===== config.mk =====
export PLATFORM = asap7
export DESIGN_NAME = hangy_autoplayer_flat
export DESIGN_NICKNAME = d
export VERILOG_FILES = /design/src/rtl/hangy_autoplayer_if.sv /design/src/rtl/hangy_autoplayer.sv /design/src/flat_wrapper.sv
export SDC_FILE = /design/constraint.sdc
export NUM_CORES = 1
export LEC_CHECK = 0
export BUFFER_PORTS_ARGS = -buffer_cell BUFx2_ASAP7_75t_R
export CAP_MARGIN = 20
export CORE_AREA = 0.5 0.5 7.8 8
export CORNER = BC
export CTS_BUF_LIST = BUFx16f_ASAP7_75t_R
export DETAILED_ROUTE_END_ITERATION = 8
export DIE_AREA = 0 0 8.3 8.5
export PLACE_DENSITY = 0.65
export SLEW_MARGIN = 15
export SYNTH_ARGS = -nofsm -noshare
export SYNTH_HDL_FRONTEND = slang
export SYNTH_SLANG_ARGS = --single-unit

===== constraint.sdc =====
# times in ps, capacitances in fF
create_clock -name clk -period 226 [get_ports clk]
set_clock_uncertainty 5 [all_clocks]
set_input_delay 22.6 -clock clk [delete_from_list [all_inputs] [get_ports clk]]
set_output_delay 22.6 -clock clk [all_outputs]
set_load 3 [all_outputs]

===== src/rtl/hangy_autoplayer_if.sv =====
// Interface between the hangy autoplayer, its controller and the hangy game core.
// The master side starts games and supplies the core's output; the slave side is the autoplayer.
interface hangy_autoplayer_if;
  logic       start;
  logic [6:0] game_out;
  logic [5:0] game_in;
  logic       busy;
  logic       done;
  logic       won;
  logic       exhausted;
  logic [4:0] guess_count;

  modport master (
    output start, game_out,
    input  game_in, busy, done, won, exhausted, guess_count
  );

  modport slave (
    input  start, game_out,
    output game_in, busy, done, won, exhausted, guess_count
  );
endinterface


===== src/rtl/hangy_autoplayer.sv =====
// Scripted self-play for the hangy core: launches a game, then guesses characters in ascending
// order until the core reports win or lose, or the alphabet runs out.
module hangy_autoplayer #(
  parameter int unsigned CHAR_FIRST    = 1,
  parameter int unsigned CHAR_LAST     = 26,
  parameter int unsigned SETTLE_CYCLES = 12,
  parameter int unsigned GEN_CYCLES    = 3
) (
  input logic              clk,
  input logic              reset,
  hangy_autoplayer_if.slave bus
);

  localparam int unsigned CntMax = (SETTLE_CYCLES > GEN_CYCLES) ? SETTLE_CYCLES : GEN_CYCLES;
  localparam int unsigned CntW   = $clog2(CntMax + 1);

  localparam logic [4:0]      CharFirst  = 5'(CHAR_FIRST);
  localparam logic [4:0]      CharLast   = 5'(CHAR_LAST);
  localparam logic [CntW-1:0] GenLast    = CntW'(GEN_CYCLES - 1);
  // CHECK is the final idle cycle before the next pulse, so SETTLE covers one cycle less.
  localparam logic [CntW-1:0] SettleLast = CntW'(SETTLE_CYCLES - 2);

  typedef enum logic [2:0] {
    StIdle, StLaunch, StGenWait, StPulse, StSettle, StCheck, StDone, StExit
  } state_e;

  state_e          state_q;
  logic [CntW-1:0] cnt_q;
  logic [4:0]      char_q;
  logic [4:0]      guess_count_q;
  logic            next_q;
  logic            show_char_q;
  logic            busy_q;
  logic            done_q;
  logic            won_q;
  logic            exhausted_q;

  logic unused_guessed;
  assign unused_guessed = ^bus.game_out[4:0];

  logic [4:0] guess_count_inc;
  assign guess_count_inc = (guess_count_q == 5'd31) ? guess_count_q : guess_count_q + 5'd1;

  always_ff @(posedge clk) begin
    if (reset) begin
      state_q       <= StIdle;
      cnt_q         <= '0;
      char_q        <= CharFirst;
      guess_count_q <= '0;
      next_q        <= 1'b0;
      show_char_q   <= 1'b0;
      busy_q        <= 1'b0;
      done_q        <= 1'b0;
      won_q         <= 1'b0;
      exhausted_q   <= 1'b0;
    end else begin
      next_q <= 1'b0;
      done_q <= 1'b0;
      unique case (state_q)
        StIdle: begin
          if (bus.start) begin
            won_q         <= 1'b0;
            exhausted_q   <= 1'b0;
            guess_count_q <= '0;
            char_q        <= CharFirst;
            busy_q        <= 1'b1;
            show_char_q   <= 1'b1;
            next_q        <= 1'b1;
            state_q       <= StLaunch;
          end
        end
        StLaunch: begin
          cnt_q   <= '0;
          state_q <= StGenWait;
        end
        StGenWait: begin
          if (cnt_q == GenLast) begin
            next_q        <= 1'b1;
            guess_count_q <= guess_count_inc;
            state_q       <= StPulse;
          end else begin
            cnt_q <= cnt_q + CntW'(1);
          end
        end
        StPulse: begin
          cnt_q   <= '0;
          state_q <= StSettle;
        end
        StSettle: begin
          if (cnt_q == SettleLast) begin
            state_q <= StCheck;
          end else begin
            cnt_q <= cnt_q + CntW'(1);
          end
        end
        StCheck: begin
          // game_out is sampled only here; win outranks lose, which outranks exhaustion.
          if (bus.game_out[5] || bus.game_out[6] || (char_q == CharLast)) begin
            if (bus.game_out[5]) begin
              won_q <= 1'b1;
            end else if (bus.game_out[6]) begin
              won_q <= 1'b0;
            end else begin
              exhausted_q <= 1'b1;
            end
            done_q      <= 1'b1;
            busy_q      <= 1'b0;
            show_char_q <= 1'b0;
            state_q     <= StDone;
          end else begin
            char_q        <= char_q + 5'd1;
            next_q        <= 1'b1;
            guess_count_q <= guess_count_inc;
            state_q       <= StPulse;
          end
        end
        StDone: begin
          if (bus.start) begin
            won_q         <= 1'b0;
            exhausted_q   <= 1'b0;
            guess_count_q <= '0;
            char_q        <= CharFirst;
            busy_q        <= 1'b1;
            show_char_q   <= 1'b1;
            next_q        <= 1'b1;
            cnt_q         <= '0;
            // An exhausted game leaves the core mid-guess, so there is no result to exit from.
            state_q       <= exhausted_q ? StLaunch : StExit;
          end
        end
        StExit: begin
          if (cnt_q == '0) begin
            cnt_q <= CntW'(1);
          end else begin
            next_q  <= 1'b1;
            state_q <= StLaunch;
          end
        end
        default: state_q <= StIdle;
      endcase
    end
  end

  assign bus.game_in     = {next_q, show_char_q ? char_q : 5'd0};
  assign bus.busy        = busy_q;
  assign bus.done        = done_q;
  assign bus.won         = won_q;
  assign bus.exhausted   = exhausted_q;
  assign bus.guess_count = guess_count_q;

endmodule

===== src/flat_wrapper.sv =====
// flat-port wrapper written by rule: the top's interface ports become plain ports
module hangy_autoplayer_flat 
#(
  parameter int unsigned CHAR_FIRST    = 1,
  parameter int unsigned CHAR_LAST     = 26,
  parameter int unsigned SETTLE_CYCLES = 12,
  parameter int unsigned GEN_CYCLES    = 3
)
  (clk, reset, bus_start, bus_game_out, bus_game_in, bus_busy, bus_done, bus_won, bus_exhausted, bus_guess_count);
  hangy_autoplayer_if bus_i ();
  input logic clk;
  input logic reset;
  input wire logic [$bits(bus_i.start)-1:0] bus_start;
  input wire logic [$bits(bus_i.game_out)-1:0] bus_game_out;
  output wire logic [$bits(bus_i.game_in)-1:0] bus_game_in;
  output wire logic [$bits(bus_i.busy)-1:0] bus_busy;
  output wire logic [$bits(bus_i.done)-1:0] bus_done;
  output wire logic [$bits(bus_i.won)-1:0] bus_won;
  output wire logic [$bits(bus_i.exhausted)-1:0] bus_exhausted;
  output wire logic [$bits(bus_i.guess_count)-1:0] bus_guess_count;
  assign bus_i.start = bus_start;
  assign bus_i.game_out = bus_game_out;
  assign bus_game_in = bus_i.game_in;
  assign bus_busy = bus_i.busy;
  assign bus_done = bus_i.done;
  assign bus_won = bus_i.won;
  assign bus_exhausted = bus_i.exhausted;
  assign bus_guess_count = bus_i.guess_count;
  hangy_autoplayer #(.CHAR_FIRST(CHAR_FIRST), .CHAR_LAST(CHAR_LAST), .SETTLE_CYCLES(SETTLE_CYCLES), .GEN_CYCLES(GEN_CYCLES)) u_core (.clk(clk), .reset(reset), .bus(bus_i));
endmodule

# Word-level counts from Yosys, hierarchy flattened
# Index checks and enable logic that the tools add are counted.
[totals]
ff_bits = 22
in_bits = 10
output_inout_bits = 15
wordCells = 95
[op_classes]
addsub = 3
n_eq_ne = 25
muxes = 40
bitwise_logic = 1
n_reduce_logical = 17
[op_table]
columns = ["op", "n"]
rows = [
  ["two-way mux 5 bit", 7],
  ["one-hot mux 3 bit (8 select lines)", 1],
  ["two-way mux 3 bit", 7],
  ["one-hot mux 4 bit (5 select lines)", 1],
  ["two-way mux 4 bit", 4],
  ["!= test 2 bit (second input constant)", 8],
  ["one-hot mux 5 bit (3 select lines)", 1],
  ["AND reduction 5 bit", 3],
  ["two-way mux 1 bit", 14],
  ["== test 3 bit (second input constant)", 4],
  ["adder 5 x 1 -> 5 bit (second input constant)", 2],
  ["== test 5 bit (second input constant)", 2],
  ["!= test 2 x 1 -> 1 bit (second input constant)", 5],
  ["one-hot mux 5 bit (2 select lines)", 1],
  ["AND reduction 4 bit", 2],
  ["== test 3 x 2 -> 1 bit (second input constant)", 2],
  ["one-hot mux 1 bit (2 select lines)", 3],
  ["AND reduction 3 bit", 2],
  ["OR reduction 2 bit", 3],
  ["nonzero test 5 bit", 1],
  ["adder 4 x 1 -> 4 bit (second input constant)", 1],
  ["== test 4 x 2 -> 1 bit (second input constant)", 1],
  ["== test 4 bit (second input constant)", 1],
  ["zero test 4 bit", 1],
  ["8 further kinds", 9],
]

# Logic depth before layout (Yosys ltp)
# Gate-level depths: netlist of run 1.
[depth]
depth_word = 4
depth_mapped = 7
mapped_depth_nobuf = 5

# Worst setup path before layout of run 1
# Ideal clock, no wire load.
[synth_timing]
kind = "register to register"
startpoint = "register u_core.state_q[0]"
endpoint = "register u_core.char_q[2]"
setup_time_ps = 14.2
t_arrival_ps = 171.7
required_ps = 206.8
path_slack_ps = 35.1
stages_incl_launch_ff = 6
path_buffers = 1
synth_period_minus_slack_ps = 190.9
path_cell_list = "DFFHQNx1 -> BUFx3 -> OR3x2 -> OA31x2 -> OR5x1 -> AOI21x1"
[synth_between]
elab_chain_len = 4
elab_cells_between_ends = 9
classes_between = "eq/ne: 4; mux: 1; reduce/logical: 4"
[synth_rtl]
columns = ["item", "line_no", "text"]
rows = [
  ["from (decl)", "hangy_autoplayer.sv:27", "state_e state_q;"],
  ["from (signal assigned)", "hangy_autoplayer.sv:46", "state_q <= StIdle;"],
  ["from (signal assigned)", "hangy_autoplayer.sv:69", "state_q <= StLaunch;"],
  ["from (signal assigned)", "hangy_autoplayer.sv:74", "state_q <= StGenWait;"],
  ["== test 3 bit or zero test 3 bit (tied branches)", "hangy_autoplayer.sv:59", "unique case (state_q)"],
  ["OR reduction 2 bit (no line)", "-", ""],
  ["!= test 2 x 1 -> 1 bit (no line) or nonzero test 2 bit (tied branches)", "-", ""],
  ["AND reduction 3 bit (no line)", "-", ""],
  ["to (signal assigned)", "hangy_autoplayer.sv:48", "char_q <= CharFirst;"],
  ["to (signal assigned)", "hangy_autoplayer.sv:65", "char_q <= CharFirst;"],
  ["to (signal assigned)", "hangy_autoplayer.sv:111", "char_q <= char_q + 5'd1;"],
  ["to (decl)", "hangy_autoplayer.sv:29", "logic [4:0] char_q;"],
]
# Several ways; a longest one is shown, not always the timed one.
# A chain may end at the register's enable or synchronous reset.

# Final worst setup path of run 1
[layout_timing]
startpoint = "register u_core.state_q[1]"
endpoint = "register u_core.char_q[2]"
# Same word-level chain as after synthesis.

==> results.ini, run 1 <==
[global_route]
grtUsageTotal = 0.07863
grt_pass1_wl_um = 703
grt_pass1_vias = 1631
grt-busiest-layer = M2
grt_remaining_overflow = 0
use_m3 = 0.1555
use_m4 = 0.02152
grt_max_degree = 17
grtUsagem2 = 0.1845

[clock_tree]
ctsResizeCount = 0
h-tree-depth = 1
cts.sinks = 22
clock_latency_ps = 30
cts_tree = built
path_clk_slew_ps = 9
clockBufferDepth = 2
hold_buffers = 0
root_buffer = BUFx16f
cts_buffers = 3
cts_setup_buffers = 0

[cells_and_area]
fin_util = 0.5113
final_nets = 228
drive_above_1_share = 0.3241
synthToLayoutAreaGrowth_pct = 16.94
nFillCells = 281
num_antenna_cells = 0

[timing]
final_hold_viol_count = 0
fmax_mhz = 4928
drv_slew = 0
setup_viol = 0
post-route-period-util = 0.8978
setup_tns_ps = 0
worst_pin_slew_ps = 84.86
period_minus_slack_ps = 202.9
slew_headroom = 0.7348
rsz0062_at_grt = no

[power]
power_leakage_uw = 0.01731
ir_drop_uv = 6046
p_per_area_mw_per_mm2 = 31740

[critical_path]
cp.arrival_ps = 217
end_kind = register
slowest_stage = DFFHQNx1
crit_required_ps = 240
path_delay_family = simple AND/OR/NAND/NOR gates
cp-start-kind = register
slowest_delay_ps = 61
critical_path_buf_inv_count = 1
crit_type = register to register
cp_cell_sequence = INVx1 -> OR3x2 -> OA31x2 -> OR5x1 -> AOI21x1
worst-path-max-fanout = 9

[outcome]
status = finished clean

[logic_synthesis]
synth_cell_types = 37
synth_simple_gate_area_frac = 0.3293
synthCells = 193
synth_seq_cells = 22
mappedNetlistArea_um2 = 23.07
synth_ff_type = DFFHQNx1
yosys_warnings = 1
synth_area_leaders = DFFHQNx1 (28%), AO21x1 (4.9%), INVx1 (4.7%)
yosysTopAreaCellShare = 0.2781
synth_comb_area_leader = simple AND/OR/NAND/NOR gates
synth_compound_area_frac = 0.2705
synthXorXnorAreaFrac = 0.006953
syn_area_per_cell_um2 = 0.1195
ys_async_sr_fraction = 0
synth_nets = 203
synth_area_leader_cell = DFFHQNx1
yosysMostFrequentCell = INVx1
synth-seq-area-share = 0.2781
synthAdderAreaFrac = 0.005689
synth_commonest_cells = INVx1 (25), DFFHQNx1 (22), AO21x1 (13)

[placement]
place_congestion = 0.5361
port_buffers = 19
dp_hpwl_um = 317.6

[floorplan]
die_h_um = 8.500
start_util = 0.4373
dieArea_um2 = 70.55
pin_count = 25
die_w_um = 8.300
rows = 27
core-area_um2 = 52.75

[drt]
drc = 0
drt_first_pass_iters = 2
routed_via_density = 6.578
drt_first_iter_violations = 18
routed_wl_um = 411
vias = 1776
avgRoutedWirePerCell_um = 1.522
ant_nets = 0

[worst_hold_path]
hp-class = primary input to register

[run]
drv_cap = 0

layout make-up:
type,count,area (um^2),share of cell area
timing repair buffer,33,2.668,0.09892
clock buffer,3,0.9623,0.03568
tap,54,1.575,0.05838
sequential,22,6.415,0.2378
multi-input combinational,131,14.13,0.5238
inverter,27,1.225,0.04541
cells in the final DEF, fill, tap and decap left out, types with 2 or more instances in the layout:
cell type  instances
AND2x2             7
AND3x1             8
AND4x1             6
AO21x1            13
AO32x1             8
AOI211x1           2
AOI21x1            9
BUFx16f            3
BUFx2             19
BUFx3             13
DFFHQNx1          22
INVx1             25
NAND2x1           11
NOR2x1            11
NOR3x1             3
OA211x2            2
OA21x2             9
OA31x2             2
OAI21x1            6
OR2x2              5
OR3x1              7
OR4x1              9
OR5x1              3
worst min-delay path, delay by kind of cell:
family | cells | cell delay (ps)
AND/OR/NAND/NOR | 1 | 9
buffers and inverters | 1 | 12
AO/OA/AOI/OAI | 1 | 7
sequential cells by signal, indices dropped and copies added, names as in the netlist:
signal / flops
u_core.bus.done: 1
u_core.bus.guess_count: 5
u_core.char_q: 5
u_core.state_q: 3
u_core.bus.won: 1
u_core.next_q: 1
u_core.cnt_q: 4
u_core.bus.exhausted: 1
u_core.show_char_q: 1
worst paths after layout:
| kind | from | slack, ps | cells after the start | end |
|---|---|---|---|---|
| worst max-delay path | u_core.state_q[1] | 23 | 5 | u_core.char_q[2] |
| worst min-delay path | bus_game_out[5] | 6 | 3 | u_core.bus.won |
| worst max register to register | u_core.state_q[1] | 23 | 5 | u_core.char_q[2] |
| worst min register to register | u_core.bus.guess_count[4] | 35 | 1 | u_core.bus.guess_count[4] |
per-layer routing:
layer  vias up  routed length, um
M7           -                  0
M6           0                  0
M5           0                  9
M4          16                 27
M3          86                204
M2         944                169
M1         730                  -
logic make-up after synthesis:
| family | count (synthesis) |
|---|---|
| adder cells (fa/ha/maj) | 1 |
| AND/OR/NAND/NOR | 75 |
| XOR/XNOR | 1 |
| buffers and inverters | 40 |
| flip-flops | 22 |
| AO/OA/AOI/OAI | 54 |
report_power, final:
| group | switching (uW) | internal [uW] | leakage (uW) |
|---|---|---|---|
| clock | 53.9 | 121 | 0.000978 |
| sequential | 28.9 | 187 | 0.00356 |
| combinational | 244 | 222 | 0.0128 |
through the flow:
stage	area (um^2)	hold WS [ps]	instances	power, uW	setup slack [ps]
2_1_floorplan	23.07	22.71	193	629.1	35.09
3_3_place_gp	26.01	33.89	267	683.0	20.93
3_5_place_dp	26.01	34.43	267	683.2	20.53
4_1_cts	26.97	6.295	270	858.0	21.89
5_1_grt	26.97	7.797	270	883.2	12.00
6_report	26.97	6.170	270	856.1	23.09
(Power assumes the default switching activity.)
==> run 2, diff against run 1 <==
==> constraint.sdc (replaced) <==
# times in ps, capacitances in fF
create_clock -name clk -period 226 [get_ports clk]
set_clock_uncertainty 5 [all_clocks]
set_input_delay 0 -clock clk [delete_from_list [all_inputs] [get_ports clk]]
set_output_delay 0 -clock clk [all_outputs]
set_load 3 [all_outputs]
==> results.ini, run 2 (synthesized netlist as in run 1, its figures left out) <==
[global_route]
grt_pass1_vias = 1599  ; was 1631
grt_remaining_overflow = 0  ; unchanged
use_m3 = 0.1583  ; was 0.1555
grtUsagem2 = 0.1854  ; was 0.1845
grtUsageTotal = 0.07765  ; was 0.07863
use_m4 = 0.01973  ; was 0.02152
grt_max_degree = 17  ; unchanged
grt-busiest-layer = M2  ; unchanged
grt_pass1_wl_um = 701  ; was 703 um

[placement]
port_buffers = 19  ; unchanged
dp_hpwl_um = 314.6  ; was 317.6 um
dp_slack_ps = 21.38  ; was 20.53 ps
place_congestion = 0.5383  ; was 0.5361

[floorplan]
dieArea_um2 = 70.55  ; unchanged
core-area_um2 = 52.75  ; unchanged
die_w_um = 8.300  ; unchanged
start_util = 0.4373  ; unchanged
pin_count = 25  ; unchanged
rows = 27  ; unchanged
die_h_um = 8.500  ; unchanged

[cells_and_area]
drive_above_1_share = 0.3364  ; was 0.3241
most-common-layout-cells = INVx1 (25), BUFx2 (25), DFFHQNx1 (22)  ; was INVx1 (25), DFFHQNx1 (22), BUFx2 (19)
final-seq-area_um2 = 6.415  ; unchanged
multi_input_area_um2 = 14.13  ; unchanged
nFillCells = 292  ; was 281
synthToLayoutAreaGrowth_pct = 18.08  ; was 16.94%
fin_util = 0.5163  ; was 0.5113
num_antenna_cells = 0  ; unchanged
final_nets = 232  ; was 228

[clock_tree]
hold_buffers = 6  ; was 0
cts_buffers = 3  ; unchanged
cts_tree = built  ; unchanged
cts.sinks = 22  ; unchanged
h-tree-depth = 1  ; unchanged
ctsResizeCount = 0  ; unchanged
cts_setup_buffers = 0  ; unchanged
root_buffer = BUFx16f  ; unchanged
path_clk_slew_ps = 8  ; was 9 ps
clock_latency_ps = 28  ; was 30 ps
clockBufferDepth = 2  ; unchanged

[drt]
routed_wl_um = 416  ; was 411 um
drt_first_iter_violations = 26  ; was 18
routed_via_density = 6.474  ; was 6.578
drt_first_pass_iters = 3  ; was 2
ant_nets = 0  ; unchanged
drc = 0  ; unchanged
vias = 1774  ; was 1776
avgRoutedWirePerCell_um = 1.518  ; was 1.522 um

[worst_hold_path]
hp-class = primary input to register  ; unchanged

[timing]
rsz0062_at_grt = no  ; unchanged
fin_ws_ps = 22.55  ; was 23.09 ps
setup_tns_ps = 0  ; unchanged
hold_ws_ps = 8.138  ; was 6.170 ps
setup_viol = 0  ; unchanged
slew_headroom = 0.7465  ; was 0.7348
period_minus_slack_ps = 203.5  ; was 202.9 ps
fmax_mhz = 4915  ; was 4928 MHz
post-route-period-util = 0.9002  ; was 0.8978
final_hold_viol_count = 0  ; unchanged
drv_slew = 0  ; unchanged
worst_pin_slew_ps = 81.13  ; was 84.86 ps

[power]
p_per_area_mw_per_mm2 = 31340  ; was 31740 mW/mm^2
power_leakage_uw = 0.01735  ; was 0.01731 uW
ir_drop_uv = 8031  ; was 6046 uV

[outcome]
status = finished clean  ; unchanged

[critical_path]
cp.arrival_ps = 218  ; was 217 ps
crit_required_ps = 240  ; about the same
crit_type = register to register  ; unchanged
slowest_stage = DFFHQNx1  ; unchanged
end_kind = register  ; unchanged
slowest_delay_ps = 59  ; was 61 ps
cp-start-kind = register  ; unchanged
critical_path_buf_inv_count = 1  ; unchanged
cp_cell_sequence = BUFx3 -> OR3x2 -> OA31x2 -> OR5x1 -> AOI21x1  ; was INVx1 -> OR3x2 -> OA31x2 -> OR5x1 -> AOI21x1
worst-path-max-fanout = 9  ; unchanged
path_delay_family = simple AND/OR/NAND/NOR gates  ; unchanged

[run]
drv_cap = 0  ; unchanged

[run 2: worst paths after layout]
check / from / endpoint / slack [ps] / cells after the start
worst max-delay path: u_core.state_q[0] / u_core.char_q[2] / 23 / 5
worst max register to register: u_core.state_q[0] / u_core.char_q[2] / 23 / 5
worst min register to register: u_core.bus.guess_count[4] / u_core.bus.guess_count[4] / 34 / 1
worst min-delay path: bus_game_out[5] / u_core.bus.won / 8 / 5
[run 2: power by group]
group / leakage, uW / switching [uW] / internal (uW)
registers: 0.00356 / 33.2 / 187
clock network: 0.000978 / 54.4 / 121
logic: 0.0128 / 238 / 220
total: 0.0174 / 326 / 528
[run 2: cell type report]
cell class | instances | area share
repair buffers | 37 | 0.1076
clock buffers | 3 | 0.03533
inverters | 27 | 0.04497
flip-flops and latches | 22 | 0.2355
multi-input cells | 131 | 0.5187
well taps | 54 | 0.05782
[run 2: stage by stage]
| stage | power (uW) | cells | cell area, um^2 |
|---|---|---|---|
| finish | 853.5 | 274 | 27.24 |
| global route | 880.2 | 274 | 27.24 |
| floorplan | 629.1 | 193 | 23.07 |
| global placement | 678.9 | 265 | 25.84 |
| detailed placement | 679.1 | 265 | 25.84 |
| CTS | 856.7 | 274 | 27.24 |
[run 2: layer usage]
metal | vias up | share of wire | routed length [um]
M2 | 949 | 0.43 | 180
M7 | - | 0 | 0
M3 | 76 | 0.49 | 202
M5 | 0 | 0.019 | 8
M6 | 0 | 0 | 0
M1 | 738 | - | -
M4 | 11 | 0.063 | 26
[run 2: worst reg2reg max path, delay by kind of cell, from the launching register on]
family                 cells  stage delay, ps
DFF                        1              59
and+or+nand+nor            2              68
AOI/OAI and AO/OA          2              35
buffers and inverters      1              28
==> run 3, diff against run 2 <==
--- a/config.mk
+++ b/config.mk
@@ -13,6 +13,7 @@
 export DETAILED_ROUTE_END_ITERATION = 8
 export DIE_AREA = 0 0 8.3 8.5
 export PLACE_DENSITY = 0.65
+export SETUP_SLACK_MARGIN = 30.0
 export SLEW_MARGIN = 15
 export SYNTH_ARGS = -nofsm -noshare
 export SYNTH_HDL_FRONTEND = slang
==> results.ini, run 3 (synthesized netlist as in run 1, its figures left out) <==
[outcome]
status = finished clean  ; unchanged

[timing]
fin_ws_ps = 33.58  ; was 22.55 ps
post-route-period-util = 0.8514  ; was 0.9002
hold_ws_ps = 7.728  ; was 8.138 ps
slew_headroom = 0.7341  ; was 0.7465
setup_viol = 0  ; unchanged
rsz0062_at_grt = yes  ; was no
fmax_mhz = 5197  ; was 4915 MHz
period_minus_slack_ps = 192.4  ; was 203.5 ps
worst_pin_slew_ps = 85.10  ; was 81.13 ps
setup_tns_ps = 0  ; unchanged
drv_slew = 0  ; unchanged
final_hold_viol_count = 0  ; unchanged

[global_route]
grt_remaining_overflow = 0  ; unchanged
grtUsageTotal = 0.07797  ; was 0.07765
grt_pass1_wl_um = 703  ; was 701 um
grt_pass1_vias = 1609  ; was 1599
grt_max_degree = 17  ; unchanged

[clock_tree]
h-tree-depth = 1  ; unchanged
root_buffer = BUFx16f  ; unchanged
path_clk_slew_ps = 8  ; about the same
cts.sinks = 22  ; unchanged
clock_latency_ps = 29  ; was 28 ps
cts_tree = built  ; unchanged
clockBufferDepth = 2  ; unchanged
cts_buffers = 3  ; unchanged

[cells_and_area]
multi_input_area_um2 = 14.14  ; was 14.13 um^2
most-common-layout-cells = INVx1 (25), BUFx2 (25), BUFx3 (20), DFFHQNx1 (20), AO21x1 (13)  ; was INVx1 (25), BUFx2 (25), DFFHQNx1 (22)
final-seq-area_um2 = 6.444  ; was 6.415 um^2
fin_area_um2 = 28.07  ; was 27.24 um^2
num_antenna_cells = 0  ; unchanged
drive_above_1_share = 0.3755  ; was 0.3364
final_nets = 241  ; was 232
nFillCells = 296  ; was 292
synthToLayoutAreaGrowth_pct = 21.68  ; was 18.08%

[drt]
drt_first_iter_violations = 15  ; was 26
drt_first_pass_iters = 3  ; unchanged
vias = 1830  ; was 1774
avgRoutedWirePerCell_um = 1.523  ; was 1.518 um
routed_via_density = 6.466  ; was 6.474
routed_wl_um = 431  ; was 416 um
drc = 0  ; unchanged
ant_nets = 0  ; unchanged

[power]
p_total_uw = 899.6  ; was 853.5 uW
power_leakage_uw = 0.01835  ; was 0.01735 uW
pwr-share-comb = 0.565  ; was 0.536
ir_drop_uv = 8204  ; was 8031 uV
p_sw_uw = 336.9  ; was 325.8 uW
p_clk_frac = 0.195  ; was 0.206
p_seq_frac = 0.239  ; was 0.258
intPower_uw = 562.7  ; was 527.7 uW
p_sw_frac = 0.3745  ; was 0.3818
p_per_area_mw_per_mm2 = 32050  ; was 31340 mW/mm^2

[floorplan]
rows = 27  ; unchanged
pin_count = 25  ; unchanged
dieArea_um2 = 70.55  ; unchanged
core-area_um2 = 52.75  ; unchanged
die_w_um = 8.300  ; unchanged
start_util = 0.4373  ; unchanged
die_h_um = 8.500  ; unchanged

[worst_hold_path]
hold_path_end = u_core.bus.won  ; unchanged
min_delay_path_depth = 5  ; unchanged
min_from = bus_game_out[5]  ; unchanged
hp-class = primary input to register  ; unchanged

[critical_path]
worst-path-max-fanout = 13  ; was 9
crit_required_ps = 240  ; about the same
slowest_delay_ps = 40  ; was 59 ps
path_delay_family = compound AO/OA/AOI/OAI gates  ; was simple AND/OR/NAND/NOR gates
crit_type = register to register  ; unchanged
reg2reg_to = u_core.bus.guess_count[0]  ; was u_core.char_q[2]
slowest_stage = DFFHQNx1  ; unchanged
r2r_slack_ps = 34  ; was 23 ps
cp-start-kind = register  ; unchanged
critical_path_buf_inv_count = 1  ; unchanged
cp.arrival_ps = 206  ; was 218 ps
cp_cell_sequence = BUFx6f -> AND2x2 -> AO32x1 -> AOI21x1 -> OA31x2 -> OA21x2  ; was BUFx3 -> OR3x2 -> OA31x2 -> OR5x1 -> AOI21x1
end_kind = register  ; unchanged
reg2reg_depth = 6  ; was 5
r2r-start = u_core.state_q[2]  ; was u_core.state_q[0]

[placement]
place_congestion = 0.5383  ; unchanged
dpl_cell_area_um2 = 25.84  ; unchanged
dp_hpwl_um = 314.6  ; unchanged
dp_slack_ps = 21.38  ; unchanged
port_buffers = 19  ; unchanged

[run]
drv_cap = 0  ; unchanged

## run 3: timing repair
item | in CTS | in global routing
setup endpoints to repair | 2 | 5
pin swaps | 0 | 1
hold endpoints to repair | 9 | 0
hold buffers | 6 | 0
setup buffers | 2 | 7
gates resized for setup | 2 | 1
## run 3: worst max-delay path by stage
stage                                 start                        end  depth (start not counted)
after CTS                 u_core.state_q[2]  u_core.bus.guess_count[0]                          7
after global routing      u_core.state_q[2]  u_core.bus.guess_count[0]                          6
after global placement    u_core.state_q[0]           u_core.char_q[2]                          5
after floorplan           u_core.state_q[0]           u_core.char_q[2]                          5
final                     u_core.state_q[2]  u_core.bus.guess_count[0]                          6
after detailed placement  u_core.state_q[0]           u_core.char_q[2]                          5
## run 3: per-layer routing
layer  GRT usage  vias to the layer above  wire [um]
M3        0.1607                       74        209
M2        0.1843                      983        184
M1             -                      756          -
M5      0.009597                        0          8
M4       0.01973                       17         28
M7             0                        -          0
M6             0                        0          0
## run 3: layout make-up
type | count | area share
inverters | 27 | 0.04364
flip-flops and latches | 22 | 0.2296
well taps | 54 | 0.05610
clock buffers | 3 | 0.03429
multi-input cells | 131 | 0.5039
repair buffers | 46 | 0.1325
## run 3: worst register-to-register path, stage delays in order (launching register included)
cell	delay, ps
DFFHQNx1	40
BUFx6f	21
AND2x2	19
AO32x1	32
AOI21x1	23
OA31x2	29
OA21x2	15
## run 3: power by group through the flow
stage	Combinational [uW]	Sequential (uW)	Clock, uW
2_1_floorplan	424	205	0
3_3_place_gp	455	224	0
3_5_place_dp	455	224	0
4_1_cts	469	218	178
5_1_grt	528	216	181
6_report	509	215	176
## run 3: stage by stage
| stage | cells | utilization |
|---|---|---|
| after global routing | 283 | 0.5321 |
| after detailed placement | 265 | 0.4898 |
| after global placement | 265 | 0.4898 |
| after floorplan | 193 | - |
| final | 283 | 0.5321 |
| after CTS | 276 | 0.5202 |
